--- src/rtl/mem_stage_pkg.sv ---
// Shared definitions for the MEM stage: aluop codes and FSM state encoding.
package mem_stage_pkg;

  localparam logic [7:0] ALUOP_BUBBLE = 8'h11;
  localparam logic [7:0] ALUOP_LB     = 8'h90;
  localparam logic [7:0] ALUOP_LBU    = 8'h91;
  localparam logic [7:0] ALUOP_LH     = 8'h92;
  localparam logic [7:0] ALUOP_LHU    = 8'h93;
  localparam logic [7:0] ALUOP_LW     = 8'h94;
  localparam logic [7:0] ALUOP_SB     = 8'h98;
  localparam logic [7:0] ALUOP_SH     = 8'h99;
  localparam logic [7:0] ALUOP_SW     = 8'h9A;

  typedef enum logic {
    ST_IDLE = 1'b0,
    ST_WAIT = 1'b1
  } mem_state_t;

  typedef enum logic [1:0] {
    SZ_NONE = 2'd0,
    SZ_BYTE = 2'd1,
    SZ_HALF = 2'd2,
    SZ_WORD = 2'd3
  } acc_size_t;

  function automatic logic is_load(input logic [7:0] op);
    return (op == ALUOP_LB) || (op == ALUOP_LBU) || (op == ALUOP_LH) ||
           (op == ALUOP_LHU) || (op == ALUOP_LW);
  endfunction

  function automatic logic is_store(input logic [7:0] op);
    return (op == ALUOP_SB) || (op == ALUOP_SH) || (op == ALUOP_SW);
  endfunction

endpackage

--- src/rtl/mem_stage_if.sv ---
// Data-memory bus: request/ack handshake between the MEM stage and memory.
interface mem_stage_if;
  logic        dm_req;
  logic        dm_we;
  logic [3:0]  dm_be;
  logic [31:0] dm_addr;
  logic [31:0] dm_wdata;
  logic        dm_ack;
  logic [31:0] dm_rdata;

  modport master (
    output dm_req, dm_we, dm_be, dm_addr, dm_wdata,
    input  dm_ack, dm_rdata
  );

  modport slave (
    input  dm_req, dm_we, dm_be, dm_addr, dm_wdata,
    output dm_ack, dm_rdata
  );
endinterface

--- src/rtl/mem_load_align.sv ---
// Selects the addressed byte/half of the read word and sign/zero extends it.
module mem_load_align
  import mem_stage_pkg::*;
(
  input  logic [7:0]  aluop,
  input  logic [1:0]  lane,
  input  logic [31:0] rdata,
  output logic [31:0] data
);

  logic signed [7:0]  byte_s;
  logic signed [15:0] half_s;

  // Lane selection followed by extension according to the load flavour.
  always_comb begin
    byte_s = rdata[7:0];
    case (lane)
      2'd1:    byte_s = rdata[15:8];
      2'd2:    byte_s = rdata[23:16];
      2'd3:    byte_s = rdata[31:24];
      default: byte_s = rdata[7:0];
    endcase
    half_s = lane[1] ? rdata[31:16] : rdata[15:0];

    case (aluop)
      ALUOP_LB:  data = 32'(byte_s);
      ALUOP_LBU: data = {24'd0, $unsigned(byte_s)};
      ALUOP_LH:  data = 32'(half_s);
      ALUOP_LHU: data = {16'd0, $unsigned(half_s)};
      default:   data = rdata;
    endcase
  end

endmodule

--- src/rtl/mem_stage.sv ---
// MIPS32 memory-access stage: bus handshake, stall generation, load
// alignment and the MEM/WB pipeline register.
module mem_stage
  import mem_stage_pkg::*;
(
  input  logic        clk,
  input  logic        rst_n,
  input  logic [7:0]  mem_aluop,
  input  logic [4:0]  mem_wa,
  input  logic [31:0] mem_wd,
  input  logic        mem_wreg,
  input  logic        mem_mreg,
  input  logic        mem_whilo,
  input  logic [31:0] mem_din,
  input  logic [63:0] mem_hilo,
  mem_stage_if.master dm,
  output logic        stallreq_mem,
  output logic [4:0]  fwd_wa,
  output logic        fwd_wreg,
  output logic [31:0] fwd_wd,
  output logic [4:0]  wb_wa,
  output logic        wb_wreg,
  output logic [31:0] wb_wd,
  output logic        wb_whilo,
  output logic [63:0] wb_hilo,
  output logic        wb_misalign
);

  mem_state_t state, state_nxt;
  acc_size_t  size;
  logic       ld, st, misalign, access, req;
  logic [1:0] lane;
  logic [3:0] be;
  logic [31:0] wdata, load_data;

  assign lane = mem_wd[1:0];
  assign ld   = is_load(mem_aluop);
  assign st   = is_store(mem_aluop);

  // Access width decode and alignment check.
  always_comb begin
    size = SZ_NONE;
    case (mem_aluop)
      ALUOP_LB, ALUOP_LBU, ALUOP_SB: size = SZ_BYTE;
      ALUOP_LH, ALUOP_LHU, ALUOP_SH: size = SZ_HALF;
      ALUOP_LW, ALUOP_SW:            size = SZ_WORD;
      default:                       size = SZ_NONE;
    endcase
    misalign = ((size == SZ_HALF) && lane[0]) ||
               ((size == SZ_WORD) && (lane != 2'b00));
    access   = (ld || st) && !misalign;
  end

  // Store byte enables and lane-replicated write data.
  always_comb begin
    be    = 4'b0000;
    wdata = mem_din;
    case (mem_aluop)
      ALUOP_SB: begin
        be    = 4'b0001 << lane;
        wdata = {4{mem_din[7:0]}};
      end
      ALUOP_SH: begin
        be    = lane[1] ? 4'b1100 : 4'b0011;
        wdata = {2{mem_din[15:0]}};
      end
      ALUOP_SW: be = 4'b1111;
      default:  be = 4'b0000;
    endcase
  end

  // FSM state register; reset aborts any outstanding access.
  always_ff @(posedge clk or negedge rst_n) begin
    if (!rst_n) state <= ST_IDLE;
    else        state <= state_nxt;
  end

  // FSM next state, bus request and stall; an ack with no request is ignored.
  always_comb begin
    state_nxt    = state;
    req          = 1'b0;
    stallreq_mem = 1'b0;
    case (state)
      ST_IDLE: begin
        if (access) begin
          req = 1'b1;
          if (!dm.dm_ack) begin
            stallreq_mem = 1'b1;
            state_nxt    = ST_WAIT;
          end
        end
      end
      ST_WAIT: begin
        req          = 1'b1;
        stallreq_mem = !dm.dm_ack;
        if (dm.dm_ack) state_nxt = ST_IDLE;
      end
      default: state_nxt = ST_IDLE;
    endcase
  end

  // Gating with rst_n makes the request fall the moment reset asserts.
  assign dm.dm_req   = req && rst_n;
  assign dm.dm_we    = st;
  assign dm.dm_be    = be;
  assign dm.dm_addr  = {mem_wd[31:2], 2'b00};
  assign dm.dm_wdata = wdata;

  mem_load_align u_align (
    .aluop (mem_aluop),
    .lane  (lane),
    .rdata (dm.dm_rdata),
    .data  (load_data)
  );

  assign fwd_wa   = mem_wa;
  assign fwd_wreg = mem_wreg && !misalign;
  assign fwd_wd   = (ld && mem_mreg) ? load_data : mem_wd;

  // MEM/WB register: bubble while stalled, otherwise capture the result.
  always_ff @(posedge clk or negedge rst_n) begin
    if (!rst_n) begin
      wb_wa       <= 5'd0;
      wb_wreg     <= 1'b0;
      wb_wd       <= 32'd0;
      wb_whilo    <= 1'b0;
      wb_hilo     <= 64'd0;
      wb_misalign <= 1'b0;
    end else if (stallreq_mem) begin
      wb_wa       <= 5'd0;
      wb_wreg     <= 1'b0;
      wb_wd       <= 32'd0;
      wb_whilo    <= 1'b0;
      wb_hilo     <= 64'd0;
      wb_misalign <= 1'b0;
    end else begin
      wb_wa       <= fwd_wa;
      wb_wreg     <= fwd_wreg;
      wb_wd       <= fwd_wd;
      wb_whilo    <= mem_whilo && !misalign;
      wb_hilo     <= mem_hilo;
      wb_misalign <= misalign;
    end
  end

endmodule

--- src/flat_wrapper.sv ---
// flat-port wrapper written by rule: the top's interface ports become plain ports
module mem_stage_flat import mem_stage_pkg::*;
  (clk, rst_n, mem_aluop, mem_wa, mem_wd, mem_wreg, mem_mreg, mem_whilo, mem_din, mem_hilo, stallreq_mem, fwd_wa, fwd_wreg, fwd_wd, wb_wa, wb_wreg, wb_wd, wb_whilo, wb_hilo, wb_misalign, dm_dm_req, dm_dm_we, dm_dm_be, dm_dm_addr, dm_dm_wdata, dm_dm_ack, dm_dm_rdata);
  mem_stage_if dm_i ();
  input  logic clk;
  input  logic rst_n;
  input  logic [7:0] mem_aluop;
  input  logic [4:0] mem_wa;
  input  logic [31:0] mem_wd;
  input  logic mem_wreg;
  input  logic mem_mreg;
  input  logic mem_whilo;
  input  logic [31:0] mem_din;
  input  logic [63:0] mem_hilo;
  output logic stallreq_mem;
  output logic [4:0] fwd_wa;
  output logic fwd_wreg;
  output logic [31:0] fwd_wd;
  output logic [4:0] wb_wa;
  output logic wb_wreg;
  output logic [31:0] wb_wd;
  output logic wb_whilo;
  output logic [63:0] wb_hilo;
  output logic wb_misalign;
  output wire logic [$bits(dm_i.dm_req)-1:0] dm_dm_req;
  output wire logic [$bits(dm_i.dm_we)-1:0] dm_dm_we;
  output wire logic [$bits(dm_i.dm_be)-1:0] dm_dm_be;
  output wire logic [$bits(dm_i.dm_addr)-1:0] dm_dm_addr;
  output wire logic [$bits(dm_i.dm_wdata)-1:0] dm_dm_wdata;
  input wire logic [$bits(dm_i.dm_ack)-1:0] dm_dm_ack;
  input wire logic [$bits(dm_i.dm_rdata)-1:0] dm_dm_rdata;
  assign dm_dm_req = dm_i.dm_req;
  assign dm_dm_we = dm_i.dm_we;
  assign dm_dm_be = dm_i.dm_be;
  assign dm_dm_addr = dm_i.dm_addr;
  assign dm_dm_wdata = dm_i.dm_wdata;
  assign dm_i.dm_ack = dm_dm_ack;
  assign dm_i.dm_rdata = dm_dm_rdata;
  mem_stage u_core (.clk(clk), .rst_n(rst_n), .mem_aluop(mem_aluop), .mem_wa(mem_wa), .mem_wd(mem_wd), .mem_wreg(mem_wreg), .mem_mreg(mem_mreg), .mem_whilo(mem_whilo), .mem_din(mem_din), .mem_hilo(mem_hilo), .dm(dm_i), .stallreq_mem(stallreq_mem), .fwd_wa(fwd_wa), .fwd_wreg(fwd_wreg), .fwd_wd(fwd_wd), .wb_wa(wb_wa), .wb_wreg(wb_wreg), .wb_wd(wb_wd), .wb_whilo(wb_whilo), .wb_hilo(wb_hilo), .wb_misalign(wb_misalign));
endmodule
--- config.mk ---
export PLATFORM = ihp-sg13g2
export DESIGN_NAME = mem_stage_flat
export DESIGN_NICKNAME = d
export VERILOG_FILES = /design/src/rtl/mem_stage_pkg.sv /design/src/rtl/mem_stage_if.sv /design/src/rtl/mem_load_align.sv /design/src/rtl/mem_stage.sv /design/src/flat_wrapper.sv
export SDC_FILE = /design/constraint.sdc
export NUM_CORES = 1
export LEC_CHECK = 0
export ABC_AREA = 1
export BUFFER_PORTS_ARGS = -buffer_cell sg13g2_buf_2
export CORE_UTILIZATION = 42
export DETAILED_ROUTE_END_ITERATION = 6
export GPL_TIMING_DRIVEN = 0
export PLACE_DENSITY = 0.9
export SLEW_MARGIN = 40
export SYNTH_ARGS = -nofsm -noshare
export SYNTH_HDL_FRONTEND = slang
export SYNTH_SLANG_ARGS = --single-unit
--- constraint.sdc ---
create_clock -name clk -period 1 [get_ports clk]
set_clock_uncertainty 0.05 [all_clocks]
set_input_delay 0.05 -clock clk [delete_from_list [all_inputs] [get_ports clk]]
set_output_delay 0.05 -clock clk [all_outputs]
set_load 0.1 [all_outputs]
==> flow_metrics.env, run 1 <==
export IMPL_path_class="input pin to output pin"
export IMPL_io_pins=392
export IMPL_drc=0
export IMPL_first_global_vias=7397
export IMPL_fp_dieW_um=194.4
export IMPL_drt_iter0_drc=986
export IMPL_dieArea_um2=37800
export IMPL_ir_worst_vdd_mv=7.327
export IMPL_first_pass_iters=5
export IMPL_drt_antenna_violating_nets=0
export IMPL_reg2reg_slack_ns=-0.03
export IMPL_critPathMaxFanout=8
export IMPL_min_period_ns=1.435
export IMPL_max_freq_mhz=696.9
export IMPL_critPathLaunchType="input pin"
export IMPL_final_hold_viol_count=0
export IMPL_synth_area_leader_cell="dfrbpq_1"
export IMPL_routed_via_density=6.018
export IMPL_synth_common_cells="inv_1, nand2_1, dfrbpq_1"
export IMPL_worst_slack_ns=-0.4349
export IMPL_yosysWarnings=1
export IMPL_clk_pin_slew_worst_paths_ns=0.03
export IMPL_final_layout_size_suffix_gt1_share_pct=50.62
export IMPL_power_w=0.01367
export IMPL_clock_sinks=105
export IMPL_numCtsBuffers=17
export IMPL_whs_ns=0.03995
export IMPL_cts_root_buffer="buf_8"
export IMPL_clk_path_buf_depth=2
export IMPL_synthCells=749
export IMPL_drv_slew=0
export IMPL_wirelength_mm=50.80
export IMPL_postLayoutCellArea_um2=20920
export IMPL_stdcell_count=1380
export IMPL_grt_ovfl_total=0
export IMPL_whs_path_depth=5
export IMPL_whs_endpoint="u_core.wb_wd[20]"
export IMPL_synth_area_um2=10670
export IMPL_violations="fanout limit, setup timing"
export IMPL_syn_area_per_cell_um2=14.25
export IMPL_n_tap_cell=0
export IMPL_htreeDepth=4
export IMPL_endpoint_kind="output pin"
export IMPL_routabilityCongestion=0.6298
export IMPL_synth_most_common_cell="inv_1"
export IMPL_layout_nets=1553
export IMPL_r2r_start="u_core.state"
export IMPL_metal3_length_mm=18.97
export IMPL_io_buffers=386
export IMPL_max_slew_margin_pct=86.21
export IMPL_synth_cell_types=24
export IMPL_tns_ns=-46.89
export IMPL_synth_ff_latch_count=105
export IMPL_drv_fanout=1
export IMPL_r2r_cells=8
export IMPL_num_rows=41
export IMPL_die_y_um=194.4
export IMPL_min_from="mem_wd[20]"
export IMPL_hold_class="input pin to flop"
export IMPL_run_status="finished with violations"
export IMPL_wl_per_cell_um=36.81
export IMPL_place_area_um2=15480
export IMPL_maxCapViolCount=0
export IMPL_dp_cells=1194
export IMPL_wirelength_metal2_mm=25.63
export IMPL_synth_top_cell_area_share_pct=48.19
export IMPL_rsz0062_at_grt="true"
export IMPL_grt_pass1_wl_mm=64.43
export IMPL_power_density_nw_per_um2=653.3
export IMPL_hpwl_mm=29.83
export IMPL_core_um2=24620
export IMPL_worstMarginPinSlew_ns=0.3457
export IMPL_grt_max_degree=17
export IMPL_area_growth_pct=95.97
export IMPL_num_vias=8305
export IMPL_post_route_period_util_pct=143.5
export IMPL_wl_metal4_mm=6.111
export IMPL_p_leak_nw=537.9
export IMPL_required_ns=0.90
export IMPL_ys_seq_area_share_pct=48.19
export IMPL_setup_viol=184
export IMPL_antenna_found_initial=1
export IMPL_yosys_top_cells_area="dfrbpq_1, inv_1, nand2_1"
export IMPL_ys_flop_type="dfrbpq_1"
export IMPL_track_usage_pct=15.55
export IMPL_arrival_ns=1.33
export IMPL_clock_latency_ns=0.30
export IMPL_cts_tree="built"
export IMPL_reg2reg_to="u_core.wb_hilo[24]"
export IMPL_start_util_pct=43.35
sequential cells by signal (all words and copies together) (netlist names):
name and cells:
u_core.wb_hilo 64, u_core.wb_whilo 1, u_core.wb_misalign 1, u_core.state 1
u_core.wb_wa 5, u_core.wb_wreg 1, u_core.wb_wd 32
timing repair:
action / 4_1_cts / 5_1_grt
setup endpoints to repair: 176 / 189
endpoints found under the hold margin: 86 / 0
pin swaps: 36 / 39
gates cloned: 0 / 0
setup buffers: 54 / 36
hold buffers: 86 / 0
resized for setup: 225 / 85
worst max-delay path by stage:
stage / cells after the start / from / to / slack (ns)
detailed placement: 14 / mem_aluop[6] / u_core.wb_wd[25] / -1.27
global route: 11 / mem_aluop[0] / dm_dm_req / -0.51
floorplan: 9 / mem_aluop[6] / dm_dm_be[0] / -0.48
finish: 12 / mem_aluop[3] / dm_dm_be[0] / -0.43
global placement: 3 / rst_n / dm_dm_req / -0.81
CTS: 16 / mem_aluop[5] / dm_dm_req / -0.39
critical path, cell delays in order:
cell and delay, ns:
buf_2 0.06, inv_1 0.04, nor2_1 0.11, nand3_1 0.17, buf_4 0.13, buf_16 0.08, nor2_2 0.10, buf_8 0.11
buf_16 0.07, inv_2 0.02, o21ai_1 0.21, buf_8 0.18
cells in the final DEF, fill, tap and decap left out, drive strengths merged:
cell,n
nand2,117
nor2b,12
nand3,47
and2,3
buf,624
nor3,2
nand4,3
mux2,8
a21oi,122
nor2,49
inv,163
antennanp,1
nand2b,7
tielo,2
dfrbpq,105
dlygate4sd3,86
o21ai,29
through the flow:
stage	util, %	setup WS (ns)
global route	84.95	-0.5110
global placement	61.15	-0.8139
CTS	81.03	-0.3851
floorplan	-	-0.4799
detailed placement	62.86	-1.268
finish	84.95	-0.4349
kinds of logic (layout without fill, tap and decap cells):
logic type / after synthesis / in the layout / synth area share (%)
multiplexers: 8 / 8 / 1.360
buffers and inverters: 244 / 873 / 17.03
flip-flops: 105 / 105 / 48.19
AND/OR/NAND/NOR: 240 / 240 / 17.97
other: 1 / 3 / 0.06799
AO/OA/AOI/OAI: 151 / 151 / 15.38
report_power, final:
part           internal, W  switching [W]  total (W)
clock              0.00242        0.00139    0.00381
sequential         0.00583      0.0000608    0.00589
combinational      0.00131        0.00266    0.00396
total              0.00956        0.00410     0.0137
routing by layer:
metal / track usage, % / up-vias / share of wire [%]
Metal3: 20.64 / 684 / 37
Metal1: - / 3606 / -
Metal2: 42.17 / 4005 / 50
Metal5: 0 / - / 0.18
Metal4: 2.162 / 10 / 12
final cells by class:
class	instances	area [um^2]
Timing Repair Buffer	607	8357
Inverter	156	1085
Tie cell	2	14.52
Clock buffer	17	749.3
Clock inverter	7	38.10
Sequential cell	105	5144
Antenna cell	1	5.443
Multi-Input combinational cell	399	4237
Buffer	86	1288
Fill cell	739	3705
(Power assumes the default switching activity.)
==> run 2, diff against run 1 <==
--- a/config.mk
+++ b/config.mk
@@ -7,10 +7,10 @@
 export LEC_CHECK = 0
 export ABC_AREA = 1
 export BUFFER_PORTS_ARGS = -buffer_cell sg13g2_buf_2
-export CORE_UTILIZATION = 42
+export CORE_UTILIZATION = 50
 export DETAILED_ROUTE_END_ITERATION = 6
 export GPL_TIMING_DRIVEN = 0
-export PLACE_DENSITY = 0.9
+export PLACE_DENSITY = 0.95
 export SLEW_MARGIN = 40
 export SYNTH_ARGS = -nofsm -noshare
 export SYNTH_HDL_FRONTEND = slang
==> constraint.sdc (replaced) <==
create_clock -name clk -period 1.8 [get_ports clk]
set_clock_uncertainty 0.05 [all_clocks]
set_input_delay 0.09 -clock clk [delete_from_list [all_inputs] [get_ports clk]]
set_output_delay 0.09 -clock clk [all_outputs]
set_load 0.1 [all_outputs]
==> run 2 against run 1 <==
Against the previous run:
- the flow finishes with violations (fanout limit)
- worst setup slack better by 0.50 ns
- largest power group unchanged
- worst hold slack worse by 0.0074 ns
- largest cell class unchanged
- critical path depth increased by 3
- critical endpoint is now fwd_wd[6]
- clock power is 45% lower
- flip-flop and latch count stayed put
- combinational power is 53% lower
==> flow_metrics.env, run 2 (synthesis gave the netlist of run 1 again) <==
export IMPL_drt_antenna_violating_nets=0
export IMPL_path_class="input pin to output pin"
export IMPL_setup_viol=0
export IMPL_io_buffers=386
export IMPL_routed_via_density=6.003
export IMPL_wl_per_cell_um=34.23
export IMPL_grt_max_degree=17
export IMPL_p_int_w=0.005071
export IMPL_clockPowerShare_pct=29.0
export IMPL_run_status="finished with violations"
export IMPL_power_w=0.007226
export IMPL_track_usage_pct=17.42
export IMPL_endpoint_kind="output pin"
export IMPL_layout_nets=1482
export IMPL_swShare_pct=29.82
export IMPL_antenna_found_initial=0
export IMPL_area_growth_pct=58.59
export IMPL_num_vias=7852
export IMPL_required_ns=1.66
export IMPL_grt_pass1_wl_mm=61.91
export IMPL_p_leak_nw=440.1
export IMPL_layout_commonest_cell="buf_2"
export IMPL_final_util_pct=81.03
export IMPL_drc=0
export IMPL_first_pass_iters=5
export IMPL_whs_ns=0.03258
export IMPL_final_hold_viol_count=0
export IMPL_post_route_period_util_pct=96.59
export IMPL_io_pins=392
export IMPL_routabilityCongestion=0.6529
export IMPL_reg_top3="u_core.wb_hilo (64), u_core.wb_wd (32), u_core.wb_wa (5)"
export IMPL_maxCapViolCount=0
export IMPL_violations="fanout limit"
export IMPL_pre_cts_slack_ns=-0.3220
export IMPL_hpwl_mm=30.25
export IMPL_regMostFlops="u_core.wb_hilo"
export IMPL_die_y_um=181.1
export IMPL_stdcell_count=1308
export IMPL_clock_sinks=105
export IMPL_max_freq_mhz=575.2
export IMPL_cts_tree="built"
export IMPL_min_period_ns=1.739
export IMPL_clock_latency_ns=0.29
export IMPL_wirelength_mm=44.77
export IMPL_drv_slew=0
export IMPL_worst_slack_ns=0.06146
export IMPL_start_util_pct=51.09
export IMPL_combPwrFrac_pct=25.7
export IMPL_critPathLaunchType="input pin"
export IMPL_dp_cells=1195
export IMPL_numCtsBuffers=17
export IMPL_arrival_ns=1.60
export IMPL_cts_root_buffer="buf_8"
export IMPL_p_sw_w=0.002155
export IMPL_ir_worst_vdd_mv=6.291
export IMPL_drv_fanout=1
export IMPL_n_antenna_cell=0
export IMPL_htreeDepth=4
export IMPL_hold_class="input pin to flop"
export IMPL_layout_common_cells="buf_2, inv_1, buf_1"
export IMPL_grt_ovfl_total=0
export IMPL_max_slew_margin_pct=87.66
export IMPL_first_global_vias=7187
export IMPL_clk_pin_slew_worst_paths_ns=0.03
export IMPL_n_tap_cell=0
export IMPL_core_um2=20890
export IMPL_num_rows=38
export IMPL_worstMarginPinSlew_ns=0.3093
export IMPL_power_density_nw_per_um2=426.9
export IMPL_critPathMaxFanout=8
export IMPL_largest_reg_flops=64
export IMPL_dieArea_um2=32800
export IMPL_fp_dieW_um=181.1
export IMPL_drt_iter0_drc=907
export IMPL_clk_path_buf_depth=2
export IMPL_pwr_share_seq_pct=45.3
export IMPL_final_layout_size_suffix_gt1_share_pct=38.69
[run 2: cell types whose count changed in the layout (fill, tap and decap cells not counted), sizes merged]
cell / before / now
buf: 624 / 554
antennanp: 1 / 0
dlygate4sd3: 86 / 85
[run 2: critical path: stages]
cell	delay (ns)
buf_2	0.06
inv_2	0.03
nand2_2	0.06
nor3_2	0.12
buf_1	0.12
nand2_1	0.09
buf_2	0.11
buf_2	0.13
buf_2	0.11
buf_2	0.13
o21ai_1	0.11
nand2_1	0.08
a21oi_1	0.14
inv_1	0.07
buf_4	0.15
[run 2: final cells by class]
cell class	count	area (um^2)
inverter	156	854.6
timing repair buffer	534	5441
clock inverter	7	38.10
sequential	105	5144
tie	2	14.52
buffer	88	963.4
fill	727	3963
multi-input combinational	399	3723
clock buffer	17	749.3
[run 2: path summary, 6_finish.rpt]
check,startpoint,endpoint,slack [ns],cells after the start
worst max-delay path,mem_aluop[6],fwd_wd[6],0.06,15
worst min-delay path,mem_wd[23],u_core.wb_wd[23],0.03,5
worst max register to register,u_core.state,u_core.wb_wd[20],0.48,8
worst min register to register,u_core.state,u_core.state,0.30,2
max in group asynchronous,rst_n,u_core.wb_hilo[16],1.00,4
min in group asynchronous,rst_n,u_core.wb_wd[21],0.10,2
[run 2: power groups by stage]
| stage | combinational, W | clock (W) | sequential (W) |
|---|---|---|---|
| floorplan | 0.000682 | 0 | 0.00380 |
| global placement | 0.00162 | 0 | 0.00329 |
| detailed placement | 0.00167 | 0 | 0.00329 |
| CTS | 0.00179 | 0.00205 | 0.00327 |
| global route | 0.00191 | 0.00219 | 0.00328 |
| finish | 0.00186 | 0.00209 | 0.00328 |
[run 2: what timing repair did]
item	in CTS	in global routing
gates resized for setup	9	19
pin swaps	0	2
hold buffers	78	7
endpoints found under the setup margin	68	31
setup buffers	0	4
hold endpoints to repair	78	7
[run 2: metal layers]
metal | routed length (um) | global-route usage (%)
Metal5 | 150 | 0.04254
Metal4 | 5460 | 2.944
Metal3 | 17530 | 23.62
Metal2 | 21630 | 46.07
[run 2: per-stage QoR]
step                      setup TNS (ns)  area [um^2]
after detailed placement          -14.85        14610
after global routing           -0.009690        16930
after CTS                              0        16700
final                                  0        16930
after global placement                 0        14180
after floorplan                        0        10680
==> run 3, diff against run 2 <==
--- a/config.mk
+++ b/config.mk
@@ -7,10 +7,11 @@
 export LEC_CHECK = 0
 export ABC_AREA = 1
 export BUFFER_PORTS_ARGS = -buffer_cell sg13g2_buf_2
+export CORE_MARGIN = 18
 export CORE_UTILIZATION = 50
 export DETAILED_ROUTE_END_ITERATION = 6
 export GPL_TIMING_DRIVEN = 0
-export PLACE_DENSITY = 0.95
+export PLACE_DENSITY_LB_ADDON = 0.1
 export SLEW_MARGIN = 40
 export SYNTH_ARGS = -nofsm -noshare
 export SYNTH_HDL_FRONTEND = slang
==> run 3 against run 2 <==
Against the previous run:
- the run still ends with fanout limit unresolved
- clock-buffer cell count unchanged
- clock power about the same
- first-iteration DRC count is 38% lower
- largest cell class unchanged
- combinational power shrank 2%
- critical path type unchanged
==> flow_metrics.env, run 3 (synthesis gave the netlist of run 1 again) <==
export IMPL_run_status="finished with violations"
export IMPL_violations="fanout limit"
export IMPL_num_vias=6962
export IMPL_final_util_pct=80.81
export IMPL_worst_slack_ns=0.1210
export IMPL_layout_common_cells="buf_2, inv_1, buf_1"
export IMPL_drt_iter0_drc=559
export IMPL_worstMarginPinSlew_ns=0.2903
export IMPL_final_hold_viol_count=0
export IMPL_htreeDepth=4
export IMPL_place_area_um2=14620
export IMPL_n_antenna_cell=0
export IMPL_drv_fanout=1
export IMPL_arrival_ns=1.54
export IMPL_min_period_ns=1.679
export IMPL_critPathLaunchType="input pin"
export IMPL_p_leak_nw=424.2
export IMPL_numCtsBuffers=17
export IMPL_crit_chain="buf_2 > inv_2 > nand2_2 > nor3_2 > nand2_1 > buf_2 > buf_2 > buf_2 > buf_1 > o21ai_1 > nand2_1 > a21oi_1 > inv_1 > buf_2"
export IMPL_io_buffers=386
export IMPL_maxCapViolCount=0
export IMPL_cts_tree="built"
export IMPL_antenna_found_initial=0
export IMPL_reg2reg_to="u_core.wb_hilo[48]"
export IMPL_track_usage_pct=15.13
export IMPL_core_um2=20890
export IMPL_ir_worst_vdd_mv=11.20
export IMPL_max_slew_margin_pct=88.42
export IMPL_layout_commonest_cell="buf_2"
export IMPL_clk_pin_slew_worst_paths_ns=0.03
export IMPL_multi_input_area_um2=3712
export IMPL_whs_endpoint="u_core.wb_wd[3]"
export IMPL_reg_top3="u_core.wb_hilo (64), u_core.wb_wd (32), u_core.wb_wa (5)"
export IMPL_power_density_nw_per_um2=423.0
export IMPL_min_from="mem_wd[3]"
export IMPL_n_tap_cell=0
export IMPL_cts_root_buffer="buf_8"
export IMPL_wirelength_mm=38.22
export IMPL_setup_viol=0
export IMPL_post_route_period_util_pct=93.28
export IMPL_postLayoutCellArea_um2=16880
export IMPL_regMostFlops="u_core.wb_hilo"
export IMPL_max_freq_mhz=595.6
export IMPL_crit_slowest_cell="buf_2"
export IMPL_die_y_um=182.1
export IMPL_first_global_vias=6900
export IMPL_first_pass_iters=5
export IMPL_critPathMostFrequentCell="buf_2"
export IMPL_critPathMaxFanout=8
export IMPL_routabilityCongestion=0.6155
export IMPL_grt_pass1_wl_mm=55.07
export IMPL_drv_slew=0
export IMPL_nFillCells=799
export IMPL_grt_ovfl_total=0
export IMPL_clock_sinks=105
export IMPL_r2r_start="u_core.state"
export IMPL_clk_path_buf_depth=2
export IMPL_whs_path_depth=4
export IMPL_required_ns=1.66
export IMPL_rsz0062_at_grt="false"
export IMPL_hpwl_mm=28.19
export IMPL_ff_latch_area_um2=5144
export IMPL_final_layout_size_suffix_gt1_share_pct=38.18
export IMPL_largest_reg_flops=64
export IMPL_io_pins=392
export IMPL_num_rows=38
export IMPL_start_util_pct=51.09
export IMPL_reg2reg_slack_ns=0.53
export IMPL_hold_class="input pin to flop"
export IMPL_path_class="input pin to output pin"
export IMPL_wl_per_cell_um=29.24
export IMPL_drt_antenna_violating_nets=0
export IMPL_grt_max_degree=17
export IMPL_endpoint_kind="output pin"
export IMPL_pre_cts_slack_ns=-0.2982
export IMPL_routed_via_density=5.327
export IMPL_max_stage_delay_ns=0.20
export IMPL_layout_nets=1481
export IMPL_r2r_cells=8
export IMPL_dieArea_um2=33160
export IMPL_clock_latency_ns=0.29
export IMPL_fp_dieW_um=182.1
export IMPL_area_growth_pct=58.17
export IMPL_drc=0
==> run 3: cell types whose count changed in the layout (fill, tap and decap cells not counted) <==
cell / delta
nor2b_2: +1
a21oi_2: -2
a21oi_1: +2
buf_1: +3
nand2_2: -1
buf_4: -5
nor2b_1: -1
nand2_1: +1
dlygate4sd3_1: +1
==> run 3: worst max-delay path by stage <==
stage	endpoint	start	cells after the start
3_3_place_gp	dm_dm_req	rst_n	3
4_1_cts	fwd_wd[27]	mem_aluop[6]	14
2_1_floorplan	dm_dm_be[0]	mem_aluop[6]	9
5_1_grt	dm_dm_be[0]	mem_aluop[3]	12
6_report	fwd_wd[6]	mem_aluop[6]	14
3_5_place_dp	u_core.wb_wd[29]	mem_aluop[6]	14
==> run 3: layer usage <==
metal,vias to the layer above,global-route usage [%],routed length [um]
Metal1,3451,-,-
Metal2,3248,40.47,20460
Metal3,260,21.45,15780
Metal4,3,1.032,1948
Metal5,-,0,31
==> run 3: layout make-up <==
cell class	instances	area share (%)
Buffer	88	5.707
Clock inverter	7	0.2257
Clock buffer	17	4.438
Sequential cell	105	30.47
Inverter	156	5.062
Timing Repair Buffer	533	32.03
Tie cell	2	0.08598
Multi-Input combinational cell	399	21.99
==> run 3: repair_timing <==
action / in CTS / in global routing
endpoints found under the setup margin: 21 / 32
hold buffers: 86 / 0
pin swaps: 0 / 1
gates resized for setup: 6 / 10
setup buffers: 0 / 1
endpoints found under the hold margin: 86 / 0
gates cloned: 0 / 0
==> run 3: stage by stage <==
stage	power [W]	setup TNS [ns]	cells	hold WS [ns]
after CTS	0.007104	0	1306	0.001553
final	0.007142	0	1307	0.02072
after global placement	0.004919	-0.05262	1136	0.1713
after floorplan	0.004478	0	750	0.1194
after detailed placement	0.004955	-12.07	1196	0.1722
after global routing	0.007311	0	1307	0.01781
==> run 3: report_power, final <==
group          internal [W]  switching, W
Clock               0.00134      0.000712
Combinational      0.000486       0.00133
Sequential          0.00324     0.0000274
==> run 3: critical path: cells and delay by family <==
family,cells,cell delay (ns)
buffers and inverters,8,0.83
AND/OR/NAND/NOR,4,0.38
AO/OA/AOI/OAI,2,0.23
